**config.mk**
```make
export PLATFORM = asap7
export DESIGN_NAME = mem_access_flat
export DESIGN_NICKNAME = d
export VERILOG_FILES = /design/src/rtl/mem_access_if.sv /design/src/rtl/mem_access.sv /design/src/flat_wrapper.sv
export SDC_FILE = /design/constraint.sdc
export NUM_CORES = 1
export LEC_CHECK = 0
export ABC_AREA = 1
export BUFFER_PORTS_ARGS = -buffer_cell BUFx2_ASAP7_75t_R
export CORE_ASPECT_RATIO = 1.1
export CORE_UTILIZATION = 26
export CORNER = TC
export DETAILED_ROUTE_END_ITERATION = 8
export PLACE_DENSITY = 0.47
export SYNTH_ARGS = -nofsm -noshare
export SYNTH_HDL_FRONTEND = slang
export SYNTH_SLANG_ARGS = --single-unit
```
**constraint.sdc**
```tcl
# times in ps, capacitances in fF
create_clock -name clk_87 -period 500 [get_ports clk_87]
set_clock_uncertainty 20 [all_clocks]
set_input_delay 25 -clock clk_87 [delete_from_list [all_inputs] [get_ports clk_87]]
set_output_delay 25 -clock clk_87 [all_outputs]
set_load 0.5 [all_outputs]
```
**src/rtl/mem_access_if.sv**
```systemverilog
// rtl/mem_access_if.sv - data-memory req/ack port bundle for the MEM stage
interface mem_access_if #(
  parameter int DATA_WIDTH = 32,
  parameter int ADDR_WIDTH = 32
);
  logic                  dmem_req_87;
  logic                  dmem_we_87;
  logic [ADDR_WIDTH-1:0] dmem_addr_87;
  logic [DATA_WIDTH-1:0] dmem_wdata_87;
  logic [DATA_WIDTH-1:0] dmem_rdata_87;
  logic                  dmem_ack_87;

  modport master (
    output dmem_req_87, dmem_we_87, dmem_addr_87, dmem_wdata_87,
    input  dmem_rdata_87, dmem_ack_87
  );

  modport slave (
    input  dmem_req_87, dmem_we_87, dmem_addr_87, dmem_wdata_87,
    output dmem_rdata_87, dmem_ack_87
  );
endinterface

```
**src/rtl/mem_access.sv**
```systemverilog
// rtl/mem_access.sv - pipeline MEM stage with req/ack data-memory port, stall and timeout
module mem_access #(
  parameter int DATA_WIDTH  = 32,
  parameter int ADDR_WIDTH  = 32,
  parameter int RADDR_WIDTH = 5,
  parameter int TIMEOUT     = 15
) (
  input  logic                   clk_87,
  input  logic                   rst_n_87,
  input  logic                   zero_in_87,
  input  logic [ADDR_WIDTH-1:0]  br_addr_in_87,
  input  logic [DATA_WIDTH-1:0]  alu_in_87,
  input  logic [DATA_WIDTH-1:0]  st_data_in_87,
  input  logic [RADDR_WIDTH-1:0] wb_radr_in_87,
  input  logic                   branch_in_87,
  input  logic                   mem_read_in_87,
  input  logic                   mem_write_in_87,
  input  logic                   reg_write_in_87,
  input  logic                   mem_2_reg_in_87,
  output logic                   stall_87,
  output logic                   pc_src_87,
  output logic [ADDR_WIDTH-1:0]  br_addr_out_87,
  mem_access_if.master           dmem,
  output logic [DATA_WIDTH-1:0]  rd_data_out_87,
  output logic [DATA_WIDTH-1:0]  alu_out_87,
  output logic [RADDR_WIDTH-1:0] wb_radr_out_87,
  output logic                   reg_write_out_87,
  output logic                   mem_2_reg_out_87,
  output logic                   err_87
);

  localparam int CW = $clog2(TIMEOUT + 1);
  localparam logic [CW-1:0] TIMEOUT_CNT = CW'(TIMEOUT);

  typedef enum logic {IDLE, BUSY} state_t;

  state_t                 state_q, state_d;
  logic [CW-1:0]          cnt_q, cnt_d;
  logic                   pc_src_q, pc_src_d;
  logic [ADDR_WIDTH-1:0]  br_addr_q, br_addr_d;
  logic                   req_q, req_d;
  logic                   we_q, we_d;
  logic [ADDR_WIDTH-1:0]  addr_q, addr_d;
  logic [DATA_WIDTH-1:0]  wdata_q, wdata_d;
  logic [DATA_WIDTH-1:0]  rd_data_q, rd_data_d;
  logic [DATA_WIDTH-1:0]  alu_q, alu_d;
  logic [RADDR_WIDTH-1:0] wb_radr_q, wb_radr_d;
  logic                   reg_write_q, reg_write_d;
  logic                   mem_2_reg_q, mem_2_reg_d;
  logic                   err_q, err_d;
  // reg_write of the instruction in flight, held back until it completes
  logic                   pend_rw_q, pend_rw_d;
  logic                   is_load_q, is_load_d;

  logic mem_op;
  logic aligned;

  assign mem_op  = mem_read_in_87 | mem_write_in_87;
  assign aligned = (alu_in_87[1:0] == 2'b00);

  // Next-state, output-register and stall computation
  always_comb begin
    state_d     = state_q;
    cnt_d       = cnt_q;
    pc_src_d    = pc_src_q;
    br_addr_d   = br_addr_q;
    req_d       = req_q;
    we_d        = we_q;
    addr_d      = addr_q;
    wdata_d     = wdata_q;
    rd_data_d   = rd_data_q;
    alu_d       = alu_q;
    wb_radr_d   = wb_radr_q;
    reg_write_d = reg_write_q;
    mem_2_reg_d = mem_2_reg_q;
    err_d       = err_q;
    pend_rw_d   = pend_rw_q;
    is_load_d   = is_load_q;
    stall_87    = 1'b0;

    case (state_q)
      IDLE: begin
        alu_d       = alu_in_87;
        wb_radr_d   = wb_radr_in_87;
        mem_2_reg_d = mem_2_reg_in_87;
        br_addr_d   = br_addr_in_87;
        if (!mem_op) begin
          pc_src_d    = branch_in_87 & zero_in_87;
          reg_write_d = reg_write_in_87;
        end else if (!aligned) begin
          // misaligned access: flag it and retire the instruction as a bubble
          err_d       = 1'b1;
          pc_src_d    = 1'b0;
          reg_write_d = 1'b0;
        end else begin
          stall_87    = 1'b1;
          state_d     = BUSY;
          cnt_d       = '0;
          req_d       = 1'b1;
          addr_d      = ADDR_WIDTH'(alu_in_87);
          we_d        = mem_write_in_87 & ~mem_read_in_87;
          wdata_d     = st_data_in_87;
          pend_rw_d   = reg_write_in_87;
          is_load_d   = mem_read_in_87;
          pc_src_d    = 1'b0;
          reg_write_d = 1'b0;
        end
      end

      BUSY: begin
        stall_87 = ~dmem.dmem_ack_87;
        cnt_d    = cnt_q + CW'(1);
        if (dmem.dmem_ack_87) begin
          // ack wins even in the cycle the timeout would fire
          state_d     = IDLE;
          req_d       = 1'b0;
          reg_write_d = pend_rw_q;
          if (is_load_q) begin
            rd_data_d = dmem.dmem_rdata_87;
          end
        end else if (cnt_d == TIMEOUT_CNT) begin
          state_d     = IDLE;
          req_d       = 1'b0;
          rd_data_d   = '0;
          err_d       = 1'b1;
          reg_write_d = 1'b0;
        end
      end

      default: begin
        state_d = IDLE;
      end
    endcase
  end

  // State and output registers; reset abandons any outstanding transaction
  always_ff @(posedge clk_87 or negedge rst_n_87) begin
    if (!rst_n_87) begin
      state_q     <= IDLE;
      cnt_q       <= '0;
      pc_src_q    <= 1'b0;
      br_addr_q   <= '0;
      req_q       <= 1'b0;
      we_q        <= 1'b0;
      addr_q      <= '0;
      wdata_q     <= '0;
      rd_data_q   <= '0;
      alu_q       <= '0;
      wb_radr_q   <= '0;
      reg_write_q <= 1'b0;
      mem_2_reg_q <= 1'b0;
      err_q       <= 1'b0;
      pend_rw_q   <= 1'b0;
      is_load_q   <= 1'b0;
    end else begin
      state_q     <= state_d;
      cnt_q       <= cnt_d;
      pc_src_q    <= pc_src_d;
      br_addr_q   <= br_addr_d;
      req_q       <= req_d;
      we_q        <= we_d;
      addr_q      <= addr_d;
      wdata_q     <= wdata_d;
      rd_data_q   <= rd_data_d;
      alu_q       <= alu_d;
      wb_radr_q   <= wb_radr_d;
      reg_write_q <= reg_write_d;
      mem_2_reg_q <= mem_2_reg_d;
      err_q       <= err_d;
      pend_rw_q   <= pend_rw_d;
      is_load_q   <= is_load_d;
    end
  end

  assign pc_src_87          = pc_src_q;
  assign br_addr_out_87     = br_addr_q;
  assign dmem.dmem_req_87   = req_q;
  assign dmem.dmem_we_87    = we_q;
  assign dmem.dmem_addr_87  = addr_q;
  assign dmem.dmem_wdata_87 = wdata_q;
  assign rd_data_out_87     = rd_data_q;
  assign alu_out_87         = alu_q;
  assign wb_radr_out_87     = wb_radr_q;
  assign reg_write_out_87   = reg_write_q;
  assign mem_2_reg_out_87   = mem_2_reg_q;
  assign err_87             = err_q;

endmodule

```
**src/flat_wrapper.sv**
```systemverilog
// flat-port wrapper written by rule: the top's interface ports become plain ports
module mem_access_flat 
#(
  parameter int DATA_WIDTH  = 32,
  parameter int ADDR_WIDTH  = 32,
  parameter int RADDR_WIDTH = 5,
  parameter int TIMEOUT     = 15
)
  (clk_87, rst_n_87, zero_in_87, br_addr_in_87, alu_in_87, st_data_in_87, wb_radr_in_87, branch_in_87, mem_read_in_87, mem_write_in_87, reg_write_in_87, mem_2_reg_in_87, stall_87, pc_src_87, br_addr_out_87, rd_data_out_87, alu_out_87, wb_radr_out_87, reg_write_out_87, mem_2_reg_out_87, err_87, dmem_dmem_req_87, dmem_dmem_we_87, dmem_dmem_addr_87, dmem_dmem_wdata_87, dmem_dmem_rdata_87, dmem_dmem_ack_87);
  mem_access_if #(.DATA_WIDTH(DATA_WIDTH), .ADDR_WIDTH(ADDR_WIDTH)) dmem_i ();
  input  logic clk_87;
  input  logic rst_n_87;
  input  logic zero_in_87;
  input  logic [ADDR_WIDTH-1:0] br_addr_in_87;
  input  logic [DATA_WIDTH-1:0] alu_in_87;
  input  logic [DATA_WIDTH-1:0] st_data_in_87;
  input  logic [RADDR_WIDTH-1:0] wb_radr_in_87;
  input  logic branch_in_87;
  input  logic mem_read_in_87;
  input  logic mem_write_in_87;
  input  logic reg_write_in_87;
  input  logic mem_2_reg_in_87;
  output logic stall_87;
  output logic pc_src_87;
  output logic [ADDR_WIDTH-1:0] br_addr_out_87;
  output logic [DATA_WIDTH-1:0] rd_data_out_87;
  output logic [DATA_WIDTH-1:0] alu_out_87;
  output logic [RADDR_WIDTH-1:0] wb_radr_out_87;
  output logic reg_write_out_87;
  output logic mem_2_reg_out_87;
  output logic err_87;
  output wire logic [$bits(dmem_i.dmem_req_87)-1:0] dmem_dmem_req_87;
  output wire logic [$bits(dmem_i.dmem_we_87)-1:0] dmem_dmem_we_87;
  output wire logic [$bits(dmem_i.dmem_addr_87)-1:0] dmem_dmem_addr_87;
  output wire logic [$bits(dmem_i.dmem_wdata_87)-1:0] dmem_dmem_wdata_87;
  input wire logic [$bits(dmem_i.dmem_rdata_87)-1:0] dmem_dmem_rdata_87;
  input wire logic [$bits(dmem_i.dmem_ack_87)-1:0] dmem_dmem_ack_87;
  assign dmem_dmem_req_87 = dmem_i.dmem_req_87;
  assign dmem_dmem_we_87 = dmem_i.dmem_we_87;
  assign dmem_dmem_addr_87 = dmem_i.dmem_addr_87;
  assign dmem_dmem_wdata_87 = dmem_i.dmem_wdata_87;
  assign dmem_i.dmem_rdata_87 = dmem_dmem_rdata_87;
  assign dmem_i.dmem_ack_87 = dmem_dmem_ack_87;
  mem_access #(.DATA_WIDTH(DATA_WIDTH), .ADDR_WIDTH(ADDR_WIDTH), .RADDR_WIDTH(RADDR_WIDTH), .TIMEOUT(TIMEOUT)) u_core (.clk_87(clk_87), .rst_n_87(rst_n_87), .zero_in_87(zero_in_87), .br_addr_in_87(br_addr_in_87), .alu_in_87(alu_in_87), .st_data_in_87(st_data_in_87), .wb_radr_in_87(wb_radr_in_87), .branch_in_87(branch_in_87), .mem_read_in_87(mem_read_in_87), .mem_write_in_87(mem_write_in_87), .reg_write_in_87(reg_write_in_87), .mem_2_reg_in_87(mem_2_reg_in_87), .stall_87(stall_87), .pc_src_87(pc_src_87), .br_addr_out_87(br_addr_out_87), .dmem(dmem_i), .rd_data_out_87(rd_data_out_87), .alu_out_87(alu_out_87), .wb_radr_out_87(wb_radr_out_87), .reg_write_out_87(reg_write_out_87), .mem_2_reg_out_87(mem_2_reg_out_87), .err_87(err_87));
endmodule
```
After elaboration in Yosys (flattened, before gate mapping)
Index checks and enable logic that the tools add are counted.
- register bits: 178
- input bits: 142
- output and inout port bits: 172
- logic and storage cells: 64
- add/subtract/negate cells: 1
- equal/unequal tests: 8
- mux-type cells: 26
- bitwise gates (word level): 6
- reduce and logical (&&, ||, !) cells: 7
- operator list (kind ; number):
    $mux 32 ; 3
    $mux 1 ; 15
    $pmux 1 s2 ; 5
    $reduce_and 3->1 ; 3
    $mux 4 ; 2
    $pmux 4 s2 ; 1
    $ne 2x1->1 const B ; 3
    $ne 2x2->1 const B ; 3
    $add 4x1->4 const B ; 1
    $eq 4x4->1 const B ; 1
    $reduce_and 4->1 ; 1
    $ne 3x3->1 const B ; 1
    $not 1->1 ; 3
    $and 1x1->1 ; 2
    $logic_not 2->1 ; 1
    $reduce_and 2->1 ; 1
    $reduce_bool 2->1 ; 1
    $or 1x1->1 ; 1

Longest topological paths before layout
- depth after elaboration: 5
- mapped depth: 8
- mapped depth without buffers: 6

Worst setup path after synthesis
Ideal clock, no wire load.
- path kind: reg-to-reg
- start point: register u_core.cnt_q[0]
- end point: register u_core.rd_data_q[10], in the netlist u_core.rd_data_out_87[10]
- setup time: 26.9 ps
- data arrival time: 203.0 ps
- required time: 453.1 ps
- slack: 250.1 ps
- cell stages (with the launch flop): 7
- path buffers: 1
- period minus slack after synthesis: 249.9 ps
- path through: DFFASRHQNx1 -> INVx2 -> NOR2x1 -> NAND2x1 -> OAI21x1 -> BUFx3 -> OAI21x1
- longest elaborated chain between the ends: 4
- RTL lines (element ; line ; RTL):
    from (decl) ; mem_access.sv:38 ; logic [CW-1:0] cnt_q, cnt_d;
    from (signal assigned) ; mem_access.sv:157 ; cnt_q <= cnt_d;
    $add 4x1->4 ; mem_access.sv:112 ; cnt_d = cnt_q + CW'(1);
    $eq 4x4->1 ; mem_access.sv:121 ; end else if (cnt_d == TIMEOUT_CNT) begin
    $reduce_bool 2->1 (no source line) ; -- ;
    $reduce_and 3->1 (no source line) ; -- ;
    to (signal assigned) ; mem_access.sv:164 ; rd_data_q <= rd_data_d;
    to (decl) ; mem_access.sv:45 ; logic [DATA_WIDTH-1:0] rd_data_q, rd_data_d;
No other way between the ends.
A chain may end at the register's enable or synchronous reset.

Worst setup path after layout
- start point: register u_core.state_q
- end point: output stall_87
- longest elaborated chain between the ends: 2
- RTL lines (element ; line ; RTL):
    from (decl) ; mem_access.sv:37 ; state_t state_q, state_d;
    from (signal assigned) ; mem_access.sv:156 ; state_q <= state_d;
    $not 1->1 (no source line) ; -- ;
    $pmux 1 s2 (*) ; mem_access.sv:81 ; case (state_q)
    to (decl) ; flat_wrapper.sv:23 ; output logic stall_87;
Mark *: on every way between the ends. The rest lies on a longest branch, timed or not.

==> run metrics <==
run status complete, no violations; final critical-path required period 369 ps; Post-Syn Area 124 µm²; power per cell area 7360 nW/µm²; final net count 2106; crit-path leading delay family buffers and inverters; clock slew at reported path FFs 15 ps; ant diodes 0; Worst path slowest cell DFFASRHQNx1; vias in the first global route 10400; Max transition margin 0.200; share of cells above drive strength 1 0.494; Data required, critical path 455 ps; Worst-Margin Slew 256 ps; DRT Pass-1 Iters 5; Area Growth Syn to Fin 67.8%; setup_tns 0 ps; peak supply drop 3340 µV; maximum clock insertion buffer count 2; Wirelength per Cell 1.63 µm; via count 11700; Starting Density 0.263; CTS sink count 178; Cells after Synth 887; postcts setup bufs 0; Crit Path Category reg2out; Leak 146 nW; R2R Setup Slk 169 ps; CTS tree built; Die H 24.9 µm; routed wire length 3.50 mm; max-slew violation count 0; final hold vios 0; Avg Inst Size Synth 0.139 µm²; DP HPWL 2.19 mm; placer congestion estimate 0.529; leading cell type in the layout, fill and taps excluded BUFx2; Root Buffer BUFx8; die width 22.8 µm; Seq cells post-synth 178; largest net degree at the start of global routing 104; CP Cell Sequence INVx4, NOR2x2, INVx3, NAND2x1, BUFx2; Crit. End Element output port; Total GRT Usage 0.0727; htree depth 4; clock latency on the worst-skew pair 81 ps; max capacitance violation total 0; CTS buffer count 17; Boundary Pins 314; DRC 0; setup repair after global routing missed its margin false; Tot Pwr 1.53 mW; Final setup violation count 0; first-pass GRT wire length 5.16 mm; Yosys Warn Count 1; vias per cell 5.46; Seq/Total Area, Yosys 0.545; Antenna Nets Post-Route 0; most frequent cells in the layout BUFx2 (920), INVx1 (272), DFFASRHQNx1 (178), TIEHIx1 (178), OAI21x1 (167); fin crit share 0.738; library cells used by synthesis 23; Critical Path Max Stage Delay 84 ps; Crit path arrival time 324 ps; Max Freq 2710 MHz; Max Fanout on Critical Path 29; total grt overflow 0; FP Rows 84; First DRT Iteration DRCs 138; Startpoint Class register; Core Area 470 µm²; die footprint 567 µm²; Crit path buffers/inverters 3; Buffers on Ports 313; min-delay worst type in2reg
## power breakdown
part           switching (mW)  internal (mW)
sequential             0.0615          0.489
clock                   0.179          0.294
combinational           0.240          0.264
## worst paths after layout
check,start,end,cells past startpoint
setup / recovery,u_core.state_q,stall_87,5
hold / removal,dmem_dmem_rdata_87[4],u_core.rd_data_out_87[4],7
setup reg to reg,u_core.state_q,u_core.dmem.dmem_addr_87[19],6
hold reg to reg,u_core.rd_data_out_87[0],u_core.rd_data_out_87[0],1
max in group asynchronous,rst_n_87,u_core.br_addr_out_87[29],6
min in group asynchronous,rst_n_87,u_core.dmem.dmem_wdata_87[6],6
## logic make-up (layout without fill, tap and decap cells)
family,after synthesis,count (layout),share of synthesized area
xor+xnor,1,1,0.00130
compound gates,245,245,0.214
buf+inv,327,1240,0.138
simple gates,135,135,0.101
flops,178,178,0.545
other cells,1,178,0.000354
## through the flow
stage | instance area [µm²] | utilization | worst slack, ps | std cells | hold WS, ps
after global placement | 156 | 0.331 | 179 | 1506 | 23.9
after floorplan | 131 | - | 250 | 1064 | -16.2
final | 208 | 0.441 | 131 | 2145 | 1.70
after CTS | 186 | 0.395 | 121 | 1847 | -60.9
after global routing | 208 | 0.441 | 115 | 2145 | -1.46
after detailed placement | 156 | 0.331 | 174 | 1506 | 20.5
## state kept, by name (all words and copies together), names as in the netlist
| name | count |
|---|---|
| u_core.alu_out_87 | 32 |
| u_core.br_addr_out_87 | 32 |
| u_core.dmem.dmem_addr_87 | 32 |
| u_core.dmem.dmem_wdata_87 | 32 |
| u_core.rd_data_out_87 | 32 |
| u_core.wb_radr_out_87 | 5 |
| u_core.cnt_q | 4 |
| u_core.dmem.dmem_req_87 | 1 |
| u_core.dmem.dmem_we_87 | 1 |
| u_core.err_87 | 1 |
| u_core.is_load_q | 1 |
| u_core.mem_2_reg_out_87 | 1 |
| u_core.pc_src_87 | 1 |
| u_core.pend_rw_q | 1 |
| u_core.reg_write_out_87 | 1 |
| u_core.state_q | 1 |
## area by class of cell
cell class	instances	area, µm²
Fill cell	2433	263
Timing Repair Buffer	931	68.6
Sequential cell	178	67.5
Multi-Input combinational cell	381	39.2
Inverter	277	12.2
Tie cell	178	7.79
Clock buffer	27	6.97
Tap cell	168	4.90
Clock inverter	5	0.423
## synth_stat cells
cell / instances / share of area
XOR2x2: 1 / 0.0013
NAND2x1: 13 / 0.0092
AOI21x1: 3 / 0.0028
BUFx3: 11 / 0.0078
OAI21x1: 167 / 0.16
BUFx2: 33 / 0.019
BUFx12f: 5 / 0.011
INVx3: 1 / 0.00059
BUFx6f: 1 / 0.0012
NOR2x1: 81 / 0.057
TIEHIx1: 1 / 0.00035
OR4x1: 33 / 0.027
OR2x2: 1 / 0.00071
NAND2x2: 1 / 0.0012
AO32x1: 1 / 0.00094
INVx1: 272 / 0.096
AOI22x1: 1 / 0.0012
NAND3x1: 1 / 0.0013
DFFASRHQNx1: 178 / 0.55
AO21x1: 73 / 0.052
INVx2: 4 / 0.0019
NOR2x2: 2 / 0.0024
AND2x2: 3 / 0.0021
## per-layer routing
layer / part of all wire / vias to the layer above / track usage / wire length (µm)
M1: - / 4635 / - / -
M2: 0.37 / 6317 / 0.153 / 1310
M3: 0.48 / 589 / 0.139 / 1680
M4: 0.10 / 175 / 0.0413 / 364
M5: 0.041 / 0 / 0.0255 / 142
M6: 0 / 0 / 0 / 0
M7: 0 / - / 0 / 0
## worst register-to-register path, stage delays in order (launching register included)
cell         delay [ps]
DFFASRHQNx1          84
INVx4                27
NOR2x2               29
INVx3                59
BUFx3                64
OAI21x1              21
BUFx2                21
## what timing repair did
item / 4_1_cts / 5_1_grt
hold endpoints to repair: 248 / 124
hold buffers: 309 / 298
setup endpoints to repair: 0 / 0
Power figures use the tool's default switching activity.
